===== src/rtl/reset_release_sequencer.sv =====
// rtl/reset_release_sequencer.sv - staged reset release with ready handshake, gap and timeout
// Releases NUM_STAGES reset domains in index order; abort restarts the sequence.
module reset_release_sequencer #(
   parameter int NUM_STAGES  = 4,
   parameter int HOLD_CYCLES = 16,
   parameter int STAGE_GAP   = 8,
   parameter int TIMEOUT     = 64,
   parameter int CNT_W       = 8
) (
   input  logic                  clk,
   input  logic                  rstn,
   input  logic                  soft_rst_req,
   input  logic [NUM_STAGES-1:0] stage_ready,
   output logic [NUM_STAGES-1:0] stage_rstn,
   output logic                  seq_done,
   output logic                  seq_error
);

   localparam int IDX_W = (NUM_STAGES > 1) ? $clog2(NUM_STAGES) : 1;

   localparam logic [CNT_W-1:0] CNT_ZERO  = '0;
   localparam logic [CNT_W-1:0] CNT_ONE   = CNT_W'(1);
   localparam logic [CNT_W-1:0] HOLD_LAST = CNT_W'(HOLD_CYCLES - 1);
   localparam logic [CNT_W-1:0] GAP_LAST  = CNT_W'(STAGE_GAP - 1);
   localparam logic [CNT_W-1:0] TO_LAST   = CNT_W'(TIMEOUT - 1);
   localparam logic [IDX_W-1:0] IDX_ZERO  = '0;
   localparam logic [IDX_W-1:0] IDX_ONE   = IDX_W'(1);
   localparam logic [IDX_W-1:0] IDX_LAST  = IDX_W'(NUM_STAGES - 1);

   typedef enum logic [2:0] {
      S_HOLD,
      S_WAIT_RDY,
      S_GAP,
      S_DONE,
      S_ERROR
   } state_t;

   state_t                  state, state_n;
   logic [CNT_W-1:0]        cnt, cnt_n;
   logic [IDX_W-1:0]        idx, idx_n;
   logic [IDX_W-1:0]        idx_inc;
   logic [NUM_STAGES-1:0]   stage_rstn_n;
   logic                    seq_done_n;
   logic                    seq_error_n;

   assign idx_inc = idx + IDX_ONE;

   always_ff @(posedge clk or negedge rstn) begin
      if (!rstn) begin
         state      <= S_HOLD;
         cnt        <= CNT_ZERO;
         idx        <= IDX_ZERO;
         stage_rstn <= '0;
         seq_done   <= 1'b0;
         seq_error  <= 1'b0;
      end else begin
         state      <= state_n;
         cnt        <= cnt_n;
         idx        <= idx_n;
         stage_rstn <= stage_rstn_n;
         seq_done   <= seq_done_n;
         seq_error  <= seq_error_n;
      end
   end

   always_comb begin
      state_n      = state;
      cnt_n        = cnt;
      idx_n        = idx;
      stage_rstn_n = stage_rstn;
      seq_done_n   = seq_done;
      seq_error_n  = seq_error;

      // Soft request overrides everything, including an in-progress HOLD count.
      if (soft_rst_req) begin
         state_n      = S_HOLD;
         cnt_n        = CNT_ZERO;
         idx_n        = IDX_ZERO;
         stage_rstn_n = '0;
         seq_done_n   = 1'b0;
         seq_error_n  = 1'b0;
      end else begin
         case (state)
            S_HOLD: begin
               if (cnt == HOLD_LAST) begin
                  stage_rstn_n[0] = 1'b1;
                  cnt_n           = CNT_ZERO;
                  state_n         = S_WAIT_RDY;
               end else begin
                  cnt_n = cnt + CNT_ONE;
               end
            end
            S_WAIT_RDY: begin
               // Ready is checked before the timeout so a same-edge ready still passes.
               if (stage_ready[idx]) begin
                  cnt_n = CNT_ZERO;
                  if (idx == IDX_LAST) begin
                     seq_done_n = 1'b1;
                     state_n    = S_DONE;
                  end else begin
                     state_n = S_GAP;
                  end
               end else if (cnt == TO_LAST) begin
                  seq_error_n  = 1'b1;
                  stage_rstn_n = '0;
                  state_n      = S_ERROR;
               end else begin
                  cnt_n = cnt + CNT_ONE;
               end
            end
            S_GAP: begin
               if (cnt == GAP_LAST) begin
                  idx_n                 = idx_inc;
                  stage_rstn_n[idx_inc] = 1'b1;
                  cnt_n                 = CNT_ZERO;
                  state_n               = S_WAIT_RDY;
               end else begin
                  cnt_n = cnt + CNT_ONE;
               end
            end
            S_DONE: begin
            end
            S_ERROR: begin
            end
            default: begin
               state_n      = S_HOLD;
               cnt_n        = CNT_ZERO;
               idx_n        = IDX_ZERO;
               stage_rstn_n = '0;
               seq_done_n   = 1'b0;
               seq_error_n  = 1'b0;
            end
         endcase
      end
   end

endmodule


===== config.mk =====
export PLATFORM = asap7
export DESIGN_NAME = reset_release_sequencer
export DESIGN_NICKNAME = d
export VERILOG_FILES = /design/src/rtl/reset_release_sequencer.sv
export SDC_FILE = /design/constraint.sdc
export NUM_CORES = 1
export LEC_CHECK = 0
export BUFFER_PORTS_ARGS = -buffer_cell BUFx2_ASAP7_75t_R
export CAP_MARGIN = 20
export CORE_MARGIN = 1
export CORE_UTILIZATION = 40
export CORNER = BC
export CTS_BUF_LIST = BUFx2_ASAP7_75t_R
export CTS_CLUSTER_DIAMETER = 8
export CTS_CLUSTER_SIZE = 16
export DETAILED_ROUTE_END_ITERATION = 10
export SLEW_MARGIN = 40
export SYNTH_ARGS = -nofsm -noshare
export SYNTH_HDL_FRONTEND = slang
export SYNTH_SLANG_ARGS = --single-unit

===== constraint.sdc =====
# times in ps, capacitances in fF
create_clock -name clk -period 460 [get_ports clk]
set_input_delay 92 -clock clk [delete_from_list [all_inputs] [get_ports clk]]
set_output_delay 92 -clock clk [all_outputs]
set_load 2 [all_outputs]

* Word-level counts from Yosys, hierarchy flattened
Index checks and enable logic that the tools add are counted.
** Word-level totals
- Bits of input ports :: 7
- ROM bits :: 0
- Logic and storage cells :: 81
- Bits in registers :: 19
- Memories :: 0
- Latch bits :: 0
- Memory bits (writable) :: 0
- Output and inout bits :: 6
** Operators by class
- Mux-type cells :: 35
- $add $sub $neg :: 2
- Divide/modulo/power cells :: 0
- Bitwise operators :: 1
- Shifts and indexed selects :: 0
- Reduce and logical (&&, ||, !) cells :: 13
- $lt $le $gt $ge :: 3
- Multiply operators :: 0
- Eq/ne operators :: 20
** Operators by type and width (count)
- $mux 8 :: 5
- $pmux 8 s4 :: 1
- $ne 3x3->1 const B :: 6
- $mux 4 :: 4
- $mux 3 :: 5
- $pmux 3 s4 :: 1
- $mux 1 :: 10
- $pmux 3 s3 :: 1
- $add 8x1->8 const B :: 1
- $eq 8x3->1 const B :: 1
- $eq 8x4->1 const B :: 1
- $eq 8x6->1 const B :: 1
- $ne 2x1->1 const B :: 4
- $ne 4x4->1 const B :: 2
- $reduce_and 4->1 :: 2
- $reduce_or 4->1 :: 2
- $eq 3x2->1 const B :: 2
- $lt 2x3->1 const B :: 2
- $reduce_and 3->1 :: 2
- $reduce_and 5->1 :: 1
- $mux 2 :: 2
- $or 4x4->4 :: 1
- $pmux 1 s2 :: 2
- $pmux 1 s4 :: 1
- 13 further kinds :: 14

* Depth between registers and ports, before layout
Gate-level depths: netlist (run 1).
- Depth in word-level cells :: 9
- Mapped depth :: 7

* Worst setup path after synthesis (run 1)
No wires, ideal clock.
- Kind :: input to register
- From :: input port soft_rst_req
- To :: register idx[1]
- Buffers on the path :: 0
- Setup time :: 14.7 ps
- Path slack :: 236.1 ps
- Required time :: 445.3 ps
- Arrival :: 209.2 ps
- Cell stages on the path :: 6
- Cell sequence :: INVx1 > AND4x1 > AO22x1 > OR2x2 > AO21x1 > AO21x1
** Between the ends
- Word-level cells in the longest chain between the ends :: 2
- Elaborated cells between the ends (all ways) :: 4
- Those cells by class :: 2 x eq/ne; 1 x mux; 1 x reduce/logical
** RTL lines
- from (decl) :: line 12 : input logic soft_rst_req,
- $ne 3x3->1 (no line) / $ne 2x1->1 (equally long branches)
- $reduce_and 2->1 (no line)
- to (signal assigned) :: line 59 : idx <= idx_n;
- to (decl) :: line 40 : logic [IDX_W-1:0] idx, idx_n;
Parallel ways exist; a longest one is shown, timed or not.
A chain may end at the register's enable or synchronous reset.

* Worst setup path in the final report (run 1)
- From :: register cnt[0]
- To :: register cnt[3]
** Between the ends
- Word-level cells in the longest chain between the ends :: 5
- Elaborated cells between the ends (all ways) :: 12
- Those cells by class :: 1 x add/sub; 4 x eq/ne; 6 x mux; 1 x reduce/logical
** RTL lines
- from (decl) :: line 39 : logic [CNT_W-1:0] cnt, cnt_n;
- from (signal assigned) :: line 58 : cnt <= cnt_n;
- $add 8x1->8 :: line 90, 108, 118
- $mux 8 :: line 103 : end else if (cnt == TO_LAST) begin
- $mux 8 :: line 95 : if (stage_ready[idx]) begin
- $pmux 8 s4 :: line 83 : case (state)
- $mux 8 :: line 75 : if (soft_rst_req) begin
Parallel ways exist; a longest one is shown, timed or not. The select of a mux whose other input is x is not followed.

==> results.yml, run 1 <==
run_status:
  status: "completed"
setup_path:
  path_depth: 6
  cp_max_fo: 6
  crit_family: "compound AO/OA/AOI/OAI gates"
  critPathRequiredTime_ps: 492
  path_cells: "OR3x2, OR5x1, AO32x1, OA21x2, AO21x1, AO21x2"
  crit_path_top_delay_cell: "DFFASRHQNx1"
  reg2regPathDepth: 6
  setup.worst_path.start: "cnt[0]$_DFFE_PN0P_"
  startpoint_type: "register"
  r2r_end: "cnt[3]$_DFFE_PN0P_"
  worstSetupEndpointType: "register"
  crit_buf_inv: 0
  worstPathArrival_ps: 261
  crit_path_end: "cnt[3]$_DFFE_PN0P_"
  r2r_setup_slack_ps: 231
  cpPeakStageDelay_ps: 54
  worstSetupPathType: "register to register"
  r2r_start: "cnt[0]$_DFFE_PN0P_"
logic_synthesis:
  async_flop_share_pct: 100
  synthSimpleGateAreaFrac_pct: 25.1
  synth-adder-area-share_pct: 0
  ys_ff_latch: 19
  yosysTopAreaCellShare_pct: 39.1
  ys_seq_area_share_pct: 39.1
  yosysMostFrequentCell: "INVx1"
  synthTopCellsByCount: "INVx1, DFFASRHQNx1, AND3x1, OA21x2, AO21x1"
  synth.avg_cell_area_um2: 0.130
  syn_area_um2: 18.4
  yosys.cell_types.count: 26
  netlist_instances: 142
  synthXorXnorAreaFrac_pct: 0.870
  synth_area_leader_cell: "DFFASRHQNx1"
  synth_ff_type: "DFFASRHQNx1"
  yosysWarnings: 1
  synth_comb_area_leader: "compound AO/OA/AOI/OAI gates"
  synth_compound_area_share_pct: 27.1
  ys_top_cells_by_area: "DFFASRHQNx1, OA21x2, AND3x1"
pwr:
  p_leak_nw: 10.0
  p_per_area_nw_per_um2: 8300
  peakVddDrop_mv: 1.36
routing:
  via_per_inst: 6.28
  drc: 0
  wl_m2_um: 141
  wl_m3_um: 168
  vias: 1381
  wl_m4_um: 25
  routed_wl_um: 342
  firstDrtPassIters: 2
  wl_per_cell_um: 1.55
  final_antenna_net_count: 0
  drtIter0Drc: 23
sta:
  setup_ws_ps: 231
  clock_skew_ps: 2.63
  slew_violations: 0
  relSlewSlack_pct: 78.7
  hold_ws_ps: 39.0
  min_period_over_period_pct: 49.8
  max_freq_mhz: 4370
  period_needed_ps: 229
  worst_pin_slew_ps: 68.3
  tns_ps: 0
  setup_viol: 0
  finalHoldViolCount: 0
  rsz0062_at_grt: "false"
min_path:
  hp-class: "register to register"
  worstHoldPathCells: 1
grt:
  grt-ovfl-total: 0
  grt_pass1_wl_um: 563
  grt_pass1_vias: 1204
  grt_max_degree: 20
  track_usage_pct: 5.66
clocking:
  post_cts_resized: 0
  clk_latency_ps: 34
  cts_buffers: 3
  cts_root_buf: "BUFx2"
  post_cts.repair.setup_buffers: 0
  clk_pin_slew_ps: 26
  htree_levels: 1
  ctsHoldBuffers: 0
  clk_path_buf_depth: 2
  cts_sinks: 19
  cts_tree: "done"
floorplanning:
  die_w_um: 8.79
  start_util_pct: 42.2
  ios: 13
  fp-row-count: 24
  die_y_um: 8.79
  dieArea_um2: 77.3
  core-area_um2: 43.7
final_layout:
  seqCellArea_um2: 7.20
  drive_above_1_share_pct: 25.0
  nets: 180
  stdcell_count: 220
  n_fill_cell: 246
  multi_input_area_um2: 9.80
  n_antenna_cell: 0
  syn_to_final_growth_pct: 15.7
job:
  drv_cap: 0
place:
  io_buffer_count: 12
  dp_cells: 216
  routabilityCongestion: 0.498
  dp_slack_ps: 215
  dp_hpwl_um: 263
[kinds of logic after synthesis]
kind of cell	after synthesis
and+or+nand+nor	50
AOI/OAI and AO/OA	45
buffers and inverters	26
DFF	19
xor gates and xnor gates	1
other	1
[state kept, by name (all words and copies together), names as in the netlist]
signal,cells
cnt,8
stage_rstn,4
state,3
idx,2
seq_done,1
seq_error,1
[cell usage in the layout (no fill, tap or decap), drive strengths merged, types with 5 or more instances in the layout]
master	netlist	routed
NAND2	8	8
DFFASRHQN	19	19
INV	22	23
BUF	4	15
AOI21	5	5
OR4	7	7
TIEHI	1	19
AND3	11	11
NOR2	6	6
OA21	11	11
AO21	12	12
OAI21	6	6
[power by group]
part / total (W) / switching, W / internal (W)
Combinational: 0.0000836 / 0.0000445 / 0.0000391
Clock: 0.0000301 / 0.0000205 / 0.00000963
Sequential: 0.0000635 / 0.0000131 / 0.0000504
[per-layer routing]
layer,vias up,global-route usage [%],part of all wire (%)
M5,0,1.74,1.8
M3,62,11.1,49
M2,764,13.6,41
M7,-,0,0
M6,0,0,0
M1,545,-,-
M4,10,1.13,7.3
[worst min-delay path by stage]
stage / slack (ps) / endpoint / startpoint
2_1_floorplan: 37 / seq_error$_DFFE_PN0P_ / seq_error$_DFFE_PN0P_
3_3_place_gp: 38 / seq_error$_DFFE_PN0P_ / seq_error$_DFFE_PN0P_
3_5_place_dp: 39 / seq_error$_DFFE_PN0P_ / seq_error$_DFFE_PN0P_
4_1_cts: 39 / seq_error$_DFFE_PN0P_ / seq_error$_DFFE_PN0P_
5_1_grt: 40 / seq_error$_DFFE_PN0P_ / seq_error$_DFFE_PN0P_
6_report: 39 / seq_error$_DFFE_PN0P_ / seq_error$_DFFE_PN0P_
[stage by stage]
| step | instance area [um2] | total power [W] | util, % |
|---|---|---|---|
| after floorplan | 19.2 | 0.000141 | - |
| after global placement | 21.1 | 0.000148 | 48.2 |
| after detailed placement | 21.1 | 0.000148 | 48.2 |
| after CTS | 21.3 | 0.000178 | 48.8 |
| after global routing | 21.3 | 0.000183 | 48.8 |
| final | 21.3 | 0.000177 | 48.8 |
[final cells by class]
| cell class | instances | area share [%] |
|---|---|---|
| inverters | 22 | 4.51 |
| clock buffers | 3 | 1.02 |
| well taps | 48 | 6.56 |
| tie cells | 19 | 3.89 |
| multi-input cells | 96 | 45.9 |
| flip-flops and latches | 19 | 33.7 |
| clock inverters | 1 | 0.273 |
| repair buffers | 12 | 4.10 |
No activity file was read; power rests on OpenSTA's default activity.
==> run 2: changes to the inputs <==
ABC_AREA = 1   (was unset)
clock period = 220 ps   (was 460 ps; I/O delays follow)
==> run 2 against run 1 <==
  * Sequential power is 130% higher
  * Synthesized area is 27% higher
  * Fmax is 14% higher
  * Via count is 10% higher
  * Synthesized cell count is 32% higher
  * First-iteration DRC count is 43% lower
  * Sequential cell count stayed put
  * Total power grew to 3.5 times the previous value
  * Routed wire length is 11% higher
  * Sequential share of layout area is 7.2 points lower
==> results.yml, run 2 <==
logic_synthesis:
  synth.avg_cell_area_um2: 0.126
  synth_ff_type: "DFFASRHQNx1"
  synth_area_leader_cell: "DFFASRHQNx1"
  yosysTopAreaCellShare_pct: 30.7
  syn_area_um2: 23.5
  ys_seq_area_share_pct: 30.7
  synthTopCellsByCount: "NAND2x1, INVx1, OAI21x1"
  yosysWarnings: 1
  netlist_instances: 187
  yosys.cell_types.count: 26
  yosysMostFrequentCell: "NAND2x1"
  async_flop_share_pct: 100
  ys_ff_latch: 19
  ys_top_cells_by_area: "DFFASRHQNx1, OAI21x1, NAND2x1"
run_status:
  status: "completed"
setup_path:
  path_depth: 6
  crit_family: "simple AND/OR/NAND/NOR gates"
  crit_top_cell: "OAI21x1"
  crit_buf_inv: 0
  cp_max_fo: 7
  setup.worst_path.start: "idx[0]$_DFFE_PN0P_"
  path_cells: "AND2x2, OAI21x1, NAND2x2, OAI21x1, NOR2x1, OAI21x1"
  r2r_start: "idx[0]$_DFFE_PN0P_"
  critPathRequiredTime_ps: 241
  worstSetupEndpointType: "register"
  startpoint_type: "register"
  worstSetupPathType: "register to register"
  crit_path_top_delay_cell: "DFFASRHQNx1"
  worstPathArrival_ps: 222
  reg2regPathDepth: 6
  cpPeakStageDelay_ps: 64
final_layout:
  n_fill_cell: 319
  stdcell_count: 280
  utilization_pct: 47.1
  final_common_cell: "NAND2x1"
  drive_above_1_share_pct: 20.1
  largestRegisters: "cnt (8), stage_rstn (4), state (3)"
  syn_to_final_growth_pct: 15.5
  final_cell_mix: "NAND2x1, INVx1, OAI21x1"
  largest_register_ffs: 8
  nets: 232
  largest-register: "cnt"
  n_antenna_cell: 0
sta:
  tns_ps: 0
  rsz0062_at_grt: "false"
  period_needed_ps: 201
  finalHoldViolCount: 0
  min_period_over_period_pct: 91.5
  max_freq_mhz: 4970
  slew_violations: 0
  relSlewSlack_pct: 79.6
  setup_ws_ps: 18.6
  setup_viol: 0
  clock_skew_ps: 2.41
  worst_pin_slew_ps: 65.2
pwr:
  p_sw_w: 0.000344
  swShare_pct: 55.6
  intPower_w: 0.000275
  p_per_area_nw_per_um2: 22800
  p_leak_nw: 13.9
  peakVddDrop_mv: 4.27
  clockPowerShare_pct: 10.6
  combPwrFrac_pct: 65.7
  power_frac_seq_pct: 23.6
routing:
  wl_m4_um: 18
  wl_m2_um: 173
  firstDrtPassIters: 2
  routed_wl_um: 381
  final_antenna_net_count: 0
  drc: 0
  via_per_inst: 5.45
  vias: 1526
  wl_m3_um: 176
  wl_per_cell_um: 1.36
  drtIter0Drc: 13
grt:
  grt_pass1_wl_um: 652
  grt_pass1_vias: 1487
  grt-ovfl-total: 0
  grt_max_degree: 20
  track_usage_pct: 5.59
floorplanning:
  fp-row-count: 28
  die_y_um: 9.66
  dieArea_um2: 93.3
  ios: 13
  die_w_um: 9.66
  core-area_um2: 57.6
  start_util_pct: 40.8
clocking:
  ctsHoldBuffers: 0
  cts_tree: "done"
  post_cts_resized: 0
  htree_levels: 1
  clk_path_buf_depth: 2
  clk_pin_slew_ps: 24
  post_cts.repair.setup_buffers: 0
  cts_root_buf: "BUFx2"
  cts_sinks: 19
  cts_buffers: 3
  clk_latency_ps: 34
place:
  dp_cells: 276
  dp_slack_ps: 21.3
  routabilityCongestion: 0.534
  io_buffer_count: 12
  dp_hpwl_um: 315
min_path:
  hp-class: "primary input to asynchronous set/reset pin"
job:
  drv_cap: 0
[run 2: area by class of cell]
cell class / count / area (um2) / area share [%]
multi-input cells: 130 / 14.1 / 51.9
flip-flops and latches: 19 / 7.20 / 26.6
well taps: 56 / 1.63 / 6.02
inverters: 33 / 1.60 / 5.92
repair buffers: 19 / 1.49 / 5.49
tie cells: 19 / 0.831 / 3.07
clock buffers: 4 / 0.292 / 1.08
[run 2: power by group through the flow]
stage | clock (W) | sequential [W] | combinational (W)
detailed placement | 0 | 0.000149 | 0.000409
global route | 0.0000702 | 0.000148 | 0.000426
floorplan | 0 | 0.000150 | 0.000371
global placement | 0 | 0.000149 | 0.000411
CTS | 0.0000672 | 0.000146 | 0.000410
finish | 0.0000656 | 0.000146 | 0.000406
[run 2: path summary, 6_finish.rpt]
path                                        endpoint  slack [ps]
max                               cnt[3]$_DFFE_PN0P_          19
max in group asynchronous         cnt[0]$_DFFE_PN0P_         190
min reg2reg                    seq_error$_DFFE_PN0P_          45
max reg2reg                       cnt[3]$_DFFE_PN0P_          19
min                        stage_rstn[3]$_DFFE_PN0P_          15
min in group clk               seq_error$_DFFE_PN0P_          45
[run 2: cell families after synthesis]
family	count (synthesis)	synth area share (%)
other	1	0.186
AND/OR/NAND/NOR	83	37.6
AO/OA/AOI/OAI	47	22.3
flip-flops	19	30.7
buffers and inverters	37	9.25
[run 2: stage by stage]
step | instance area (um2) | hold WS, ps | power (W)
final | 27.1 | 15.1 | 0.000618
after floorplan | 24.3 | 27.1 | 0.000521
after global placement | 26.8 | 43.9 | 0.000560
after CTS | 27.1 | 15.6 | 0.000623
after detailed placement | 26.8 | 44.5 | 0.000558
after global routing | 27.1 | 14.7 | 0.000644
[run 2: per-layer routing]
metal	vias to the layer above	global-route usage, %	part of all wire, %
M6	0	0	0
M7	-	0	0
M1	638	-	-
M2	829	13.3	45
M3	49	10.8	46
M4	10	1.09	4.7
M5	0	1.99	3.1
==> run 3: changes to the inputs <==
CAP_MARGIN = unset   (was 20)
CELL_PAD_IN_SITES_DETAIL_PLACEMENT = 0   (was unset)
CELL_PAD_IN_SITES_GLOBAL_PLACEMENT = 1   (was unset)
HOLD_SLACK_MARGIN = 2.0   (was unset)
PLACE_DENSITY_LB_ADDON = 0.1   (was unset)
==> run 3 against run 2 <==
  * Critical path depth rose by 2
  * Clock skew rose by 0.89 ps
  * Total power fell by 0.37%
  * Routed wire length rose by 11%
  * Global-route usage rose by 0.66 points
  * Clock power rose by 1%
  * Critical path type unchanged
  * First-iteration DRC count rose by 130%
==> results.yml, run 3 (synthesis gave the netlist of run 2 again) <==
final_layout:
  largest_register_ffs: 8
  syn_to_final_growth_pct: 15.1
  stdcell_count: 279
  drive_above_1_share_pct: 19.7
  largest-register: "cnt"
  n_antenna_cell: 0
  final_cell_mix: "NAND2x1, INVx1, OAI21x1"
  final_common_cell: "NAND2x1"
  largestRegisters: "cnt (8), stage_rstn (4), state (3)"
  stdcell_area_um2: 27.0
  nets: 231
grt:
  grt-ovfl-total: 0
  grt_pass1_vias: 1546
  grt_pass1_wl_um: 721
  grt_max_degree: 20
  track_usage_pct: 6.26
setup_path:
  worstSetupPathType: "register to register"
  critPathRequiredTime_ps: 249
  worstPathArrival_ps: 243
  startpoint_type: "register"
  worstSetupEndpointType: "register"
  r2r_setup_slack_ps: 6
  r2r_end: "cnt[6]$_DFFE_PN0P_"
  reg2regPathDepth: 8
  cp_max_fo: 8
  r2r_start: "state[2]$_DFFE_PN0P_"
sta:
  period_needed_ps: 214
  rsz0062_at_grt: "false"
  clock_skew_ps: 3.30
  worst_pin_slew_ps: 70.3
  max_freq_mhz: 4670
  finalHoldViolCount: 0
  tns_ps: 0
  hold_ws_ps: 13.3
  min_period_over_period_pct: 97.3
  relSlewSlack_pct: 78.0
  slew_violations: 0
  setup_viol: 0
clocking:
  cts_root_buf: "BUFx2"
  cts_sinks: 19
  ctsHoldBuffers: 0
  clk_pin_slew_ps: 26
  cts_tree: "done"
  cts_buffers: 3
  post_cts.repair.setup_buffers: 0
  htree_levels: 1
  clk_latency_ps: 34
  clk_path_buf_depth: 2
  post_cts_resized: 0
routing:
  drc: 0
  wl_per_cell_um: 1.52
  routed_wl_um: 424
  via_per_inst: 5.51
  final_antenna_net_count: 0
  wl_m2_um: 169
  firstDrtPassIters: 3
  vias: 1536
  drtIter0Drc: 30
  wl_m3_um: 227
  wl_m4_um: 19
floorplanning:
  ios: 13
  die_y_um: 9.66
  dieArea_um2: 93.3
  core-area_um2: 57.6
  die_w_um: 9.66
  fp-row-count: 28
  start_util_pct: 40.8
run_status:
  status: "completed"
place:
  routabilityCongestion: 0.522
  postPlaceCellArea_um2: 26.7
  io_buffer_count: 12
  dp_hpwl_um: 355
  dp_cells: 275
pwr:
  peakVddDrop_mv: 3.78
  p_per_area_nw_per_um2: 22800
  total_power_w: 0.000616
  p_leak_nw: 13.8
min_path:
  hp-class: "primary input to asynchronous set/reset pin"
job:
  drv_cap: 0
==> run 3: stage by stage <==
stage,setup WS [ps],util [%]
final,6.02,46.9
after CTS,8.06,46.9
after global placement,12.8,46.4
after floorplan,24.6,-
after detailed placement,12.4,46.4
after global routing,0.478,46.9
==> run 3: metal layers <==
layer	GRT usage, %	vias up	part of all wire [%]
M7	0	-	0
M6	0	0	0
M5	1.42	0	1.9
M4	1.36	10	4.5
M3	13.6	33	54
M2	13.7	858	40
M1	-	635	-
==> run 3: report_power, final <==
part	total, W	internal (W)	leakage (nW)	switching [W]
logic	0.000400	0.000125	11.7	0.000275
registers	0.000150	0.000122	1.95	0.0000283
clock network	0.0000663	0.0000244	0.174	0.0000419
==> run 3: layout make-up <==
type	count	area, um2
Tie cell	19	0.831
Tap cell	56	1.63
Sequential cell	19	7.20
Timing Repair Buffer	18	1.40
Multi-Input combinational cell	130	14.1
Inverter	33	1.60
Clock buffer	4	0.292
Fill cell	324	30.5
==> run 3: worst max-delay path, stage by stage (launching register included) <==
cell and delay, ps:
DFFASRHQNx1 61, BUFx3 24, NAND2x2 15, NOR2x2 12, AND2x4 23, NAND2x2 12
OAI21x1 26, NAND2x1 19, OAI21x1 10
==> run 3: worst max path at each step <==
stage                          from                  to  slack, ps  cells past startpoint
2_1_floorplan  state[2]$_DFFE_PN0P_  idx[1]$_DFFE_PN0P_         25                      7
3_3_place_gp   state[2]$_DFFE_PN0P_  cnt[6]$_DFFE_PN0P_         13                      8
3_5_place_dp   state[2]$_DFFE_PN0P_  cnt[6]$_DFFE_PN0P_         12                      8
4_1_cts        state[2]$_DFFE_PN0P_  cnt[6]$_DFFE_PN0P_          8                      8
5_1_grt        state[2]$_DFFE_PN0P_  cnt[6]$_DFFE_PN0P_        0.5                      8
6_report       state[2]$_DFFE_PN0P_  cnt[6]$_DFFE_PN0P_          6                      8
